**src/rtl/multicycle_ctrl_pkg.sv**
```systemverilog
// Shared encodings for the multicycle MIPS control FSM: state codes, ALUOp codes, opcodes
// and small decode helpers used by the controller.
package multicycle_ctrl_pkg;

  typedef enum logic [3:0] {
    StFetch  = 4'd0,
    StDecode = 4'd1,
    StMemAdr = 4'd2,
    StMemRd  = 4'd3,
    StMemWb  = 4'd4,
    StMemWr  = 4'd5,
    StRExec  = 4'd6,
    StRWb    = 4'd7,
    StIExec  = 4'd8,
    StIWb    = 4'd9,
    StBranch = 4'd10,
    StJump   = 4'd11,
    StJReg   = 4'd12
  } state_e;

  localparam logic [3:0] AluOpLs    = 4'd0;
  localparam logic [3:0] AluOpRtype = 4'd1;
  localparam logic [3:0] AluOpBeq   = 4'd2;
  localparam logic [3:0] AluOpBne   = 4'd3;
  localparam logic [3:0] AluOpAddi  = 4'd4;
  localparam logic [3:0] AluOpAndi  = 4'd5;
  localparam logic [3:0] AluOpOri   = 4'd6;
  localparam logic [3:0] AluOpXori  = 4'd7;
  localparam logic [3:0] AluOpSlti  = 4'd8;
  localparam logic [3:0] AluOpSltiu = 4'd9;
  localparam logic [3:0] AluOpLui   = 4'd10;

  localparam logic [5:0] OpRtype = 6'b000000;
  localparam logic [5:0] OpJ     = 6'b000010;
  localparam logic [5:0] OpJal   = 6'b000011;
  localparam logic [5:0] OpBeq   = 6'b000100;
  localparam logic [5:0] OpBne   = 6'b000101;
  localparam logic [5:0] OpAddi  = 6'b001000;
  localparam logic [5:0] OpSlti  = 6'b001010;
  localparam logic [5:0] OpSltiu = 6'b001011;
  localparam logic [5:0] OpAndi  = 6'b001100;
  localparam logic [5:0] OpOri   = 6'b001101;
  localparam logic [5:0] OpXori  = 6'b001110;
  localparam logic [5:0] OpLui   = 6'b001111;
  localparam logic [5:0] OpLb    = 6'b100000;
  localparam logic [5:0] OpLh    = 6'b100001;
  localparam logic [5:0] OpLw    = 6'b100011;
  localparam logic [5:0] OpLbu   = 6'b100100;
  localparam logic [5:0] OpLhu   = 6'b100101;
  localparam logic [5:0] OpSw    = 6'b101011;

  localparam logic [5:0] FnJr   = 6'b001000;
  localparam logic [5:0] FnJalr = 6'b001001;

  function automatic logic is_load(input logic [5:0] op);
    return op inside {OpLb, OpLh, OpLw, OpLbu, OpLhu};
  endfunction

  function automatic logic is_imm(input logic [5:0] op);
    return op inside {OpAddi, OpAndi, OpOri, OpXori, OpSlti, OpSltiu, OpLui};
  endfunction

  // R-type functions the ALU implements (shifts, add/sub, logic, set-less-than).
  function automatic logic is_rtype_alu(input logic [5:0] funct);
    return funct inside {6'b000000, 6'b000010, 6'b000011, 6'b000100, 6'b000110, 6'b000111,
                         6'b100000, 6'b100001, 6'b100010, 6'b100011, 6'b100100, 6'b100101,
                         6'b100110, 6'b100111, 6'b101010, 6'b101011};
  endfunction

  function automatic logic zero_ext(input logic [5:0] op);
    return op inside {OpAndi, OpOri, OpXori};
  endfunction

  function automatic logic [3:0] imm_alu_op(input logic [5:0] op);
    logic [3:0] aop;
    case (op)
      OpAddi:  aop = AluOpAddi;
      OpAndi:  aop = AluOpAndi;
      OpOri:   aop = AluOpOri;
      OpXori:  aop = AluOpXori;
      OpSlti:  aop = AluOpSlti;
      OpSltiu: aop = AluOpSltiu;
      OpLui:   aop = AluOpLui;
      default: aop = AluOpLs;
    endcase
    return aop;
  endfunction

  // Unknown opcodes and unknown R-type functions fall back to FETCH with nothing written.
  function automatic state_e decode_next(input logic [5:0] op, input logic [5:0] funct);
    state_e nxt;
    nxt = StFetch;
    if (op == OpRtype) begin
      if (funct inside {FnJr, FnJalr}) nxt = StJReg;
      else if (is_rtype_alu(funct))    nxt = StRExec;
    end else if (is_load(op) || op == OpSw) begin
      nxt = StMemAdr;
    end else if (is_imm(op)) begin
      nxt = StIExec;
    end else if (op inside {OpBeq, OpBne}) begin
      nxt = StBranch;
    end else if (op inside {OpJ, OpJal}) begin
      nxt = StJump;
    end
    return nxt;
  endfunction

endpackage

```
**src/rtl/mc_mem_timer.sv**
```systemverilog
// Saturating wait-state counter; expire_o flags that Limit waits have elapsed (Limit=0 never).
module mc_mem_timer #(
  parameter int unsigned Limit = 16
) (
  input  logic clk_i,
  input  logic rst_i,
  input  logic clr_i,
  input  logic en_i,
  output logic expire_o
);

  localparam int unsigned Width = (Limit > 0) ? $clog2(Limit + 1) : 1;
  localparam logic [Width-1:0] CntMax = (Limit > 0) ? Width'(Limit) : {Width{1'b1}};

  logic [Width-1:0] count_q, count_d;

  always_comb begin
    count_d = count_q;
    if (clr_i) begin
      count_d = '0;
    end else if (en_i && count_q != CntMax) begin
      count_d = count_q + 1'b1;
    end
  end

  always_ff @(posedge clk_i or posedge rst_i) begin
    if (rst_i) count_q <= '0;
    else       count_q <= count_d;
  end

  assign expire_o = (Limit != 0) && (count_q == CntMax);

endmodule

```
**src/rtl/multicycle_ctrl.sv**
```systemverilog
// Main control FSM of the multicycle MIPS datapath: sequences each instruction and drives
// ALUOp plus datapath strobes, with a timed mem_ready handshake on memory accesses.
module multicycle_ctrl
  import multicycle_ctrl_pkg::*;
#(
  parameter int unsigned MEM_TIMEOUT = 16
) (
  input  logic       clk,
  input  logic       rst,
  input  logic [5:0] Op,
  input  logic [5:0] Funct,
  input  logic       Zero,
  input  logic       mem_ready,
  output logic       PCWrite,
  output logic       PCWriteCond,
  output logic       BranchNe,
  output logic       IorD,
  output logic       MemRead,
  output logic       MemWrite,
  output logic       IRWrite,
  output logic       RegWrite,
  output logic [1:0] RegDst,
  output logic [1:0] MemtoReg,
  output logic       ALUSrcA,
  output logic [1:0] ALUSrcB,
  output logic       ExtOp,
  output logic [1:0] PCSource,
  output logic [3:0] ALUOp,
  output logic       mem_err,
  output logic [3:0] state_o
);

  state_e state_q, state_d;
  logic   waiting, timer_expire, timer_clr, abort;

  // Zero is consumed by the datapath's PC-enable gate, not by the controller.
  logic unused_zero;
  assign unused_zero = Zero;

  assign waiting   = (state_q inside {StFetch, StMemRd, StMemWr}) && !mem_ready;
  assign abort     = waiting && timer_expire;
  assign timer_clr = (state_d != state_q) || abort;

  mc_mem_timer #(
    .Limit(MEM_TIMEOUT)
  ) u_mem_timer (
    .clk_i   (clk),
    .rst_i   (rst),
    .clr_i   (timer_clr),
    .en_i    (waiting),
    .expire_o(timer_expire)
  );

  always_ff @(posedge clk or posedge rst) begin
    if (rst) state_q <= StFetch;
    else     state_q <= state_d;
  end

  always_comb begin
    state_d = state_q;
    case (state_q)
      StFetch:  if (mem_ready) state_d = StDecode;
      StDecode: state_d = decode_next(Op, Funct);
      StMemAdr: state_d = (Op == OpSw) ? StMemWr : StMemRd;
      StMemRd:  if (mem_ready) state_d = StMemWb;
      StMemWr:  if (mem_ready) state_d = StFetch;
      StRExec:  state_d = StRWb;
      StIExec:  state_d = StIWb;
      default:  state_d = StFetch;
    endcase
    if (abort) state_d = StFetch;
  end

  always_comb begin
    PCWrite     = 1'b0;
    PCWriteCond = 1'b0;
    BranchNe    = 1'b0;
    IorD        = 1'b0;
    MemRead     = 1'b0;
    MemWrite    = 1'b0;
    IRWrite     = 1'b0;
    RegWrite    = 1'b0;
    RegDst      = 2'b00;
    MemtoReg    = 2'b00;
    ALUSrcA     = 1'b0;
    ALUSrcB     = 2'b00;
    ExtOp       = 1'b0;
    PCSource    = 2'b00;
    ALUOp       = AluOpLs;
    mem_err     = 1'b0;
    // Reset holds every strobe and select low regardless of the registered state.
    if (!rst) begin
      ExtOp   = !zero_ext(Op);
      mem_err = abort;
      case (state_q)
        StFetch: begin
          MemRead = 1'b1;
          ALUSrcB = 2'b01;
          IRWrite = mem_ready;
          PCWrite = mem_ready;
        end
        StDecode: ALUSrcB = 2'b11;
        StMemAdr: begin
          ALUSrcA = 1'b1;
          ALUSrcB = 2'b10;
        end
        StMemRd: begin
          MemRead = 1'b1;
          IorD    = 1'b1;
        end
        StMemWb: begin
          RegWrite = 1'b1;
          MemtoReg = 2'b01;
        end
        StMemWr: begin
          MemWrite = 1'b1;
          IorD     = 1'b1;
        end
        StRExec: begin
          ALUSrcA = 1'b1;
          ALUOp   = AluOpRtype;
        end
        StRWb: begin
          RegWrite = 1'b1;
          RegDst   = 2'b01;
        end
        StIExec: begin
          ALUSrcA = 1'b1;
          ALUSrcB = 2'b10;
          ALUOp   = imm_alu_op(Op);
        end
        StIWb: RegWrite = 1'b1;
        StBranch: begin
          ALUSrcA     = 1'b1;
          ALUOp       = (Op == OpBne) ? AluOpBne : AluOpBeq;
          PCWriteCond = 1'b1;
          BranchNe    = (Op == OpBne);
          PCSource    = 2'b01;
        end
        StJump: begin
          PCWrite  = 1'b1;
          PCSource = 2'b10;
          if (Op == OpJal) begin
            RegWrite = 1'b1;
            RegDst   = 2'b10;
            MemtoReg = 2'b10;
          end
        end
        StJReg: begin
          PCWrite  = 1'b1;
          PCSource = 2'b11;
          if (Funct == FnJalr) begin
            RegWrite = 1'b1;
            RegDst   = 2'b01;
            MemtoReg = 2'b10;
          end
        end
        default: ;
      endcase
    end
  end

  assign state_o = state_q;

endmodule
```
**config.mk**
```make
export PLATFORM = asap7
export DESIGN_NAME = multicycle_ctrl
export DESIGN_NICKNAME = d
export VERILOG_FILES = /design/src/rtl/multicycle_ctrl_pkg.sv /design/src/rtl/mc_mem_timer.sv /design/src/rtl/multicycle_ctrl.sv
export SDC_FILE = /design/constraint.sdc
export NUM_CORES = 1
export LEC_CHECK = 0
export BUFFER_PORTS_ARGS = -buffer_cell BUFx2_ASAP7_75t_R
export CAP_MARGIN = 20
export CORE_MARGIN = 2
export CORE_UTILIZATION = 52
export CORNER = BC
export CTS_CLUSTER_SIZE = 10
export DETAILED_ROUTE_END_ITERATION = 6
export MAX_ROUTING_LAYER = M5
export PLACE_DENSITY = 0.82
export SKIP_CTS_REPAIR_TIMING = 1
export SLEW_MARGIN = 20
export SYNTH_ARGS = -nofsm -noshare
export SYNTH_HDL_FRONTEND = slang
export SYNTH_SLANG_ARGS = --single-unit
export TNS_END_PERCENT = 50
```
**constraint.sdc**
```tcl
# times in ps, capacitances in fF
create_clock -name clk -period 190 [get_ports clk]
set_input_delay 9.5 -clock clk [delete_from_list [all_inputs] [get_ports clk]]
set_output_delay 9.5 -clock clk [all_outputs]
set_load 1 [all_outputs]
```
==> results of run 1 <==
[state kept, by name, indices dropped and copies added (netlist names)]
signal               count
u_mem_timer.count_q      5
state_o                  4
[cells by family after synthesis]
logic type	Yosys count	share of synthesized area [%]
simple gates	70	38.6
flops	9	19.6
other cells	1	0.252
compound gates	40	25.0
buf+inv	28	10.9
xor+xnor	6	5.54
[power breakdown]
group	switching [mW]	leakage [nW]	internal, mW
sequential	0.0240	0.931	0.0810
combinational	0.247	15.1	0.293
clock	0.0248	0.174	0.0278
total	0.295	16.2	0.401
[cells in the mapped netlist (all sizes together), types with 2 or more instances]
library cell	instances	share of area, %
AOI22	2	1.7
AOI21	3	2.0
AND4	6	3.5
XOR2	5	4.6
AO22	3	2.3
AO32	4	2.7
OR4	3	1.8
AND5	4	3.7
OR3	8	4.0
AND3	17	8.6
AND2	15	7.9
OAI21	4	2.7
NAND2	5	2.5
NOR2	9	4.5
AO21	15	7.6
OA211	3	2.0
DFFASRHQN	9	20
OA21	4	2.4
BUF	12	6.0
INV	16	5.0
[worst max-delay path by stage]
stage | from | end | slack, ps | cells past startpoint
6_report | state_o[2] | mem_err | -12 | 7
2_1_floorplan | state_o[3] | ALUOp[0] | 21 | 6
3_3_place_gp | state_o[2] | ALUOp[0] | 16 | 6
4_1_cts | state_o[2] | ALUOp[0] | -18 | 6
3_5_place_dp | state_o[2] | ALUOp[0] | 14 | 6
5_1_grt | state_o[2] | mem_err | -15 | 7
[cell type report]
type	count	area share, %
Multi-Input combinational cell	116	51.8
Tap cell	40	4.87
Inverter	16	3.59
Clock buffer	4	1.22
Sequential cell	9	14.2
Tie cell	9	1.64
Timing Repair Buffer	66	22.6
[worst max-delay path: stages (launching register included)]
cell	delay (ps)
DFFASRHQNx1	45
BUFx6f	18
BUFx6f	13
XNOR2x2	20
AOI22x1	10
OR4x1	33
NOR2x1	9
BUFx3	14
[per-stage QoR]
step	power, mW	worst slack (ps)	cell area (um^2)	std cells
finish	0.697	-12.0	24.0	260
global route	0.718	-15.3	24.0	260
CTS	0.593	-18.2	21.9	242
detailed placement	0.540	14.2	21.6	238
global placement	0.533	16.0	21.6	238
floorplan	0.446	20.7	17.7	162
[routing by layer]
metal | global-route usage [%] | share of wire, % | up-vias
M3 | 10.5 | 48 | 154
M7 | - | 0 | -
M5 | 2.11 | 4.3 | 0
M4 | 2.57 | 13 | 16
M2 | 11.7 | 35 | 904
M6 | - | 0 | 0
M1 | - | - | 675
==> flow_summary.yaml, run 1 <==
floorplanning:
  num_io_pins: 43
  start_util_pct: 56.2
  die-area_um2: 95.6
  die_x_um: 9.78
  core_um2: 30.9
  dieHeight_um: 9.78
  rows: 20
drt:
  routed_wl_um: 484
  vias_per_cell: 6.73
  firstDrtPassIters: 2
  drt_iter0_drc: 37
  drc: 0
  vias: 1749
  routedWlPerCell_um: 1.86
  postRouteAntennaNets: 0
  wl_m4_um: 61
  wl_m3_um: 231
  drt-m2-wl_um: 169
power_and_ir_drop:
  pwr_density_cell_nw_per_um2: 29100
  leakage_nw: 16.2
  peakVddDrop_mv: 20.1
critical_path:
  crit_type: "flip-flop to primary output"
  r2r_slack_ps: 2
  worstPathArrival_ps: 193
  rr_worst_depth: 8
  crit_fanout: 5
  cp-end-kind: "primary output"
  r2r_end: "state_o[1]"
  required_ps: 181
  critical_path.startpoint_type: "flip-flop"
  r2r_start: "state_o[2]"
clock_tree:
  htree_levels: 1
  clkSlewWorstSetupHoldPaths_ps: 13
  numCtsBuffers: 3
  clock_sinks: 9
  root_buffer: "BUFx2"
  clockBufferDepth: 2
  clk_latency_ps: 28
  cts_tree: "done"
sta:
  period_share_pct: 106
  final_max_slew_viol_count: 0
  setup_ws_ps: -12.0
  layout_min_cycle_time_ps: 202
  whs_ps: 10.8
  fmax_mhz: 4950
  setup-tns-final_ps: -54.7
  tightest_slew_ps: 49.7
  slew_headroom_pct: 84.5
  rsz0062_at_grt: "true"
  hold_viol: 0
  setup_viol: 7
  skew_ps: 1.71
global_routing:
  grt-ovfl-total: 0
  grt_usage_pct: 7.18
  grt_pass1_vias: 1546
  grt_pass1_wl_um: 709
  grt_max_degree: 17
cells_and_area:
  final_cell_mix: "40 x BUFx2, 27 x BUFx3, 14 x AND3x1, 14 x AO21x1, 13 x AND2x2"
  layout_commonest_cell: "BUFx2"
  drive_gt1_share_pct: 50.0
  n_fill_cell: 173
  nets: 237
  area_growth_pct: 38.0
  multi_input_area_um2: 12.4
  num_antenna_cells: 0
  utilization_pct: 77.5
  seq_area_um2: 3.41
worst_hold_path:
  hold_class: "primary input to asynchronous set/reset pin"
yosys:
  synthCells: 154
  seq_area_frac_synth_pct: 19.6
  avgSynthCellArea_um2: 0.113
  synth_cell_types: 34
  ys_warn_count: 1
  ys_ff_latch: 9
  synthFlopType: "DFFASRHQNx1"
  synth_area_um2: 17.4
  synthArstFlopShare_pct: 100
place:
  portBuffers: 41
  place.detailed.hpwl_um: 372
  gpl.final_weighted_congestion: 0.536
run:
  cap_violations: 0
status:
  violations: "negative setup slack"
  status: "finished, violations left"
Power figures use the tool's default switching activity.
==> inputs of run 2 (changes only) <==
--- a/config.mk
+++ b/config.mk
@@ -14,6 +14,7 @@
 export DETAILED_ROUTE_END_ITERATION = 6
 export MAX_ROUTING_LAYER = M5
 export PLACE_DENSITY = 0.82
+export REMOVE_ABC_BUFFERS = 1
 export SKIP_CTS_REPAIR_TIMING = 1
 export SLEW_MARGIN = 20
 export SYNTH_ARGS = -nofsm -noshare
==> flow_summary.yaml, run 2 (synthesis gave the netlist of run 1 again) <==
clock_tree:
  clk_latency_ps: 29
  clockBufferDepth: 2
  cts_tree: "done"
  htree_levels: 1
  root_buffer: "BUFx2"
  clkSlewWorstSetupHoldPaths_ps: 14
  clock_sinks: 9
  numCtsBuffers: 3
global_routing:
  grt_pass1_vias: 1512
  grt_pass1_wl_um: 721
  grt_usage_pct: 7.24
  grt_max_degree: 18
  grt-ovfl-total: 0
floorplanning:
  rows: 20
  die_x_um: 9.78
  start_util_pct: 56.2
  dieHeight_um: 9.78
  core_um2: 30.9
  die-area_um2: 95.6
  num_io_pins: 43
critical_path:
  cp_cell_sequence: "BUFx6f -> BUFx3 -> AND3x2 -> AO33x2 -> AO21x2 -> BUFx2"
  cp-end-kind: "primary output"
  crit_type: "flip-flop to primary output"
  required_ps: 181
  critical_path.startpoint_type: "flip-flop"
  crit_fanout: 7
  worstPathArrival_ps: 188
  max_stage_delay_ps: 43
  cp_slowest_cell: "DFFASRHQNx1"
drt:
  vias: 1786
  drc: 0
  firstDrtPassIters: 4
  postRouteAntennaNets: 0
  routedWlPerCell_um: 1.86
  drt_iter0_drc: 56
  vias_per_cell: 6.87
  routed_wl_um: 484
cells_and_area:
  n_fill_cell: 161
  utilization_pct: 77.9
  final_cell_mix: "42 x BUFx2, 22 x BUFx3, 14 x AND3x1, 14 x AO21x1, 14 x AND2x2"
  largest_reg_flops: 5
  layout_commonest_cell: "BUFx2"
  nets: 237
  instances_no_fill: 260
  max_flop_register: "u_mem_timer.count_q"
  area_growth_pct: 38.6
  drive_gt1_share_pct: 50.0
  num_antenna_cells: 0
power_and_ir_drop:
  leakage_nw: 16.2
  fin_total_pwr_mw: 0.722
  peakVddDrop_mv: 23.2
  pwr_density_cell_nw_per_um2: 30000
place:
  place.detailed.hpwl_um: 377
  portBuffers: 41
  dp_slack_ps: 9.68
  gpl.final_weighted_congestion: 0.551
  dp_cells: 240
sta:
  final_max_slew_viol_count: 0
  rsz0062_at_grt: "true"
  fmax_mhz: 5070
  layout_min_cycle_time_ps: 197
  period_share_pct: 104
  slew_headroom_pct: 84.4
  setup_viol: 6
  skew_ps: 1.99
  tightest_slew_ps: 50.0
  hold_viol: 0
  setup_ws_ps: -7.21
status:
  violations: "negative setup slack"
  status: "finished, violations left"
worst_hold_path:
  hold_class: "primary input to asynchronous set/reset pin"
run:
  cap_violations: 0
## run 2: power breakdown
group	internal [mW]	switching [mW]
Combinational	0.290	0.248
Sequential	0.0809	0.0208
Clock	0.0563	0.0253
## run 2: final timing paths
path	from	endpoint	slack (ps)	depth (start not counted)
worst max-delay path	state_o[1]	ALUOp[0]	-7	6
worst min-delay path	rst	state_o[3]	6	3
worst max register to register	state_o[2]	u_mem_timer.count_q[4]	17	6
worst min register to register	u_mem_timer.count_q[2]	u_mem_timer.count_q[4]	54	2
max in group asynchronous	rst	state_o[0]	165	3
min in group clk	Funct[4]	state_o[2]	16	4
## run 2: metal layers
layer  routed length, um  part of all wire, %  up-vias  track usage [%]
M1                     -                    -      675                -
M2                   168                   35      927             11.7
M3                   230                   48      157             10.6
M4                    55                   11       27             2.12
M5                    30                  6.2        0             2.70
M6                     0                    0        0                -
M7                     0                    0        -                -
## run 2: worst max-delay path, delay by kind of cell (launching register included)
family / cells / cell delay [ps]
flops: 1 / 43
buf+inv: 3 / 47
compound gates: 2 / 39
simple gates: 1 / 27
## run 2: cell type report
cell class,count,area (um^2),area share (%)
Tap cell,40,1.17,4.85
Timing Repair Buffer,66,5.50,22.8
Sequential cell,9,3.41,14.2
Tie cell,9,0.394,1.64
Multi-Input combinational cell,116,12.3,50.9
Clock buffer,4,0.452,1.88
Inverter,16,0.889,3.69
## run 2: metrics by stage
stage | instance area, um^2 | hold WS, ps | TNS, ps
3_5_place_dp | 21.7 | 32.0 | 0
2_1_floorplan | 16.7 | -3.72 | 0
5_1_grt | 24.1 | 6.32 | -54.5
6_report | 24.1 | 6.00 | -20.7
4_1_cts | 22.1 | -6.84 | -169
3_3_place_gp | 21.7 | 31.7 | 0
==> inputs of run 3 (changes only) <==
==> constraint.sdc (replaced) <==
# times in ps, capacitances in fF
create_clock -name clk -period 190 [get_ports clk]
set_input_delay 9.5 -clock clk [delete_from_list [all_inputs] [get_ports clk]]
set_output_delay 9.5 -clock clk [all_outputs]
set_load 2 [all_outputs]
==> flow_summary.yaml, run 3 (synthesis gave the netlist of run 1 again) <==
cells_and_area:
  num_antenna_cells: 0
  stdcell_area_um2: 24.8
  largest_reg_flops: 5
  layout_commonest_cell: "BUFx2"
  area_growth_pct: 42.9
  instances_no_fill: 262
  nets: 239
  max_flop_register: "u_mem_timer.count_q"
  n_fill_cell: 153
  drive_gt1_share_pct: 51.8
  utilization_pct: 80.3
  final_cell_mix: "36 x BUFx2, 31 x BUFx3, 14 x AO21x1"
power_and_ir_drop:
  leakage_nw: 17.0
  fin_total_pwr_mw: 0.748
  pwr_density_cell_nw_per_um2: 30100
  peakVddDrop_mv: 23.0
floorplanning:
  rows: 20
  dieHeight_um: 9.78
  die_x_um: 9.78
  num_io_pins: 43
  core_um2: 30.9
  die-area_um2: 95.6
  start_util_pct: 56.2
place:
  place.detailed.hpwl_um: 376
  portBuffers: 41
  dp_cells: 240
  dp_slack_ps: 14.6
  gpl.final_weighted_congestion: 0.550
  placed_cell_area_um2: 21.7
sta:
  whs_ps: 8.65
  tightest_slew_ps: 48.6
  layout_min_cycle_time_ps: 202
  setup_viol: 8
  period_share_pct: 106
  setup-tns-final_ps: -54.1
  setup_ws_ps: -12.0
  slew_headroom_pct: 84.8
  final_max_slew_viol_count: 0
  skew_ps: 1.99
  hold_viol: 0
  fmax_mhz: 4950
  rsz0062_at_grt: "true"
drt:
  drt_iter0_drc: 37
  vias: 1759
  firstDrtPassIters: 4
  wl_m3_um: 245
  drt-m2-wl_um: 177
  postRouteAntennaNets: 0
  vias_per_cell: 6.71
  drc: 0
  routedWlPerCell_um: 1.88
  wl_m4_um: 44
  routed_wl_um: 493
global_routing:
  grt_pass1_wl_um: 717
  grt_usage_pct: 7.17
  grt-ovfl-total: 0
  grt_max_degree: 18
  grt_pass1_vias: 1554
clock_tree:
  clockBufferDepth: 2
  htree_levels: 1
  root_buffer: "BUFx2"
  cts_tree: "done"
  clk_latency_ps: 29
  numCtsBuffers: 3
  clock_sinks: 9
  clkSlewWorstSetupHoldPaths_ps: 15
status:
  status: "finished, violations left"
  violations: "negative setup slack"
critical_path:
  required_ps: 181
  crit_type: "flip-flop to primary output"
  worstPathArrival_ps: 193
  crit_fanout: 6
  cp-end-kind: "primary output"
  critical_path.startpoint_type: "flip-flop"
run:
  cap_violations: 0
worst_hold_path:
  hold_class: "primary input to asynchronous set/reset pin"
## run 3: cell types whose count changed in the layout (fill, tap and decap cells not counted), sizes merged
cell  previous run  this run
BUF             70        72
## run 3: area by class of cell
cell class	count	area, um^2	area share, %
Tie cell	9	0.394	1.59
Tap cell	40	1.17	4.70
Timing Repair Buffer	68	5.67	22.9
Clock buffer	4	0.452	1.82
Inverter	16	0.875	3.53
Multi-Input combinational cell	116	12.8	51.8
Sequential cell	9	3.41	13.7
## run 3: metal layers
| layer | global-route usage [%] | part of all wire [%] | vias up |
|---|---|---|---|
| M1 | - | - | 679 |
| M2 | 11.4 | 36 | 940 |
| M3 | 11.1 | 50 | 117 |
| M4 | 1.91 | 8.9 | 23 |
| M5 | 2.32 | 5.3 | 0 |
| M6 | - | 0 | 0 |
| M7 | - | 0 | - |
## run 3: report_power, final
part | internal, mW | leakage [nW] | switching [mW]
sequential | 0.0809 | 0.931 | 0.0271
clock | 0.0563 | 0.359 | 0.0269
combinational | 0.295 | 15.7 | 0.261
## run 3: worst paths after layout
path / startpoint / end / slack [ps] / depth (start not counted)
min in group clk: Funct[4] / state_o[1] / 15 / 4
hold / removal: rst / u_mem_timer.count_q[1] / 9 / 3
max in group asynchronous: rst / u_mem_timer.count_q[4] / 162 / 3
hold reg to reg: u_mem_timer.count_q[2] / u_mem_timer.count_q[4] / 54 / 2
setup reg to reg: state_o[0] / state_o[2] / 6 / 7
setup / recovery: state_o[1] / ALUOp[0] / -12 / 5
## run 3: critical path: stages (launching register included)
cell         delay [ps]
DFFASRHQNx1          60
BUFx3                23
AND3x4               22
AO33x2               27
AO21x2               17
BUFx3                14
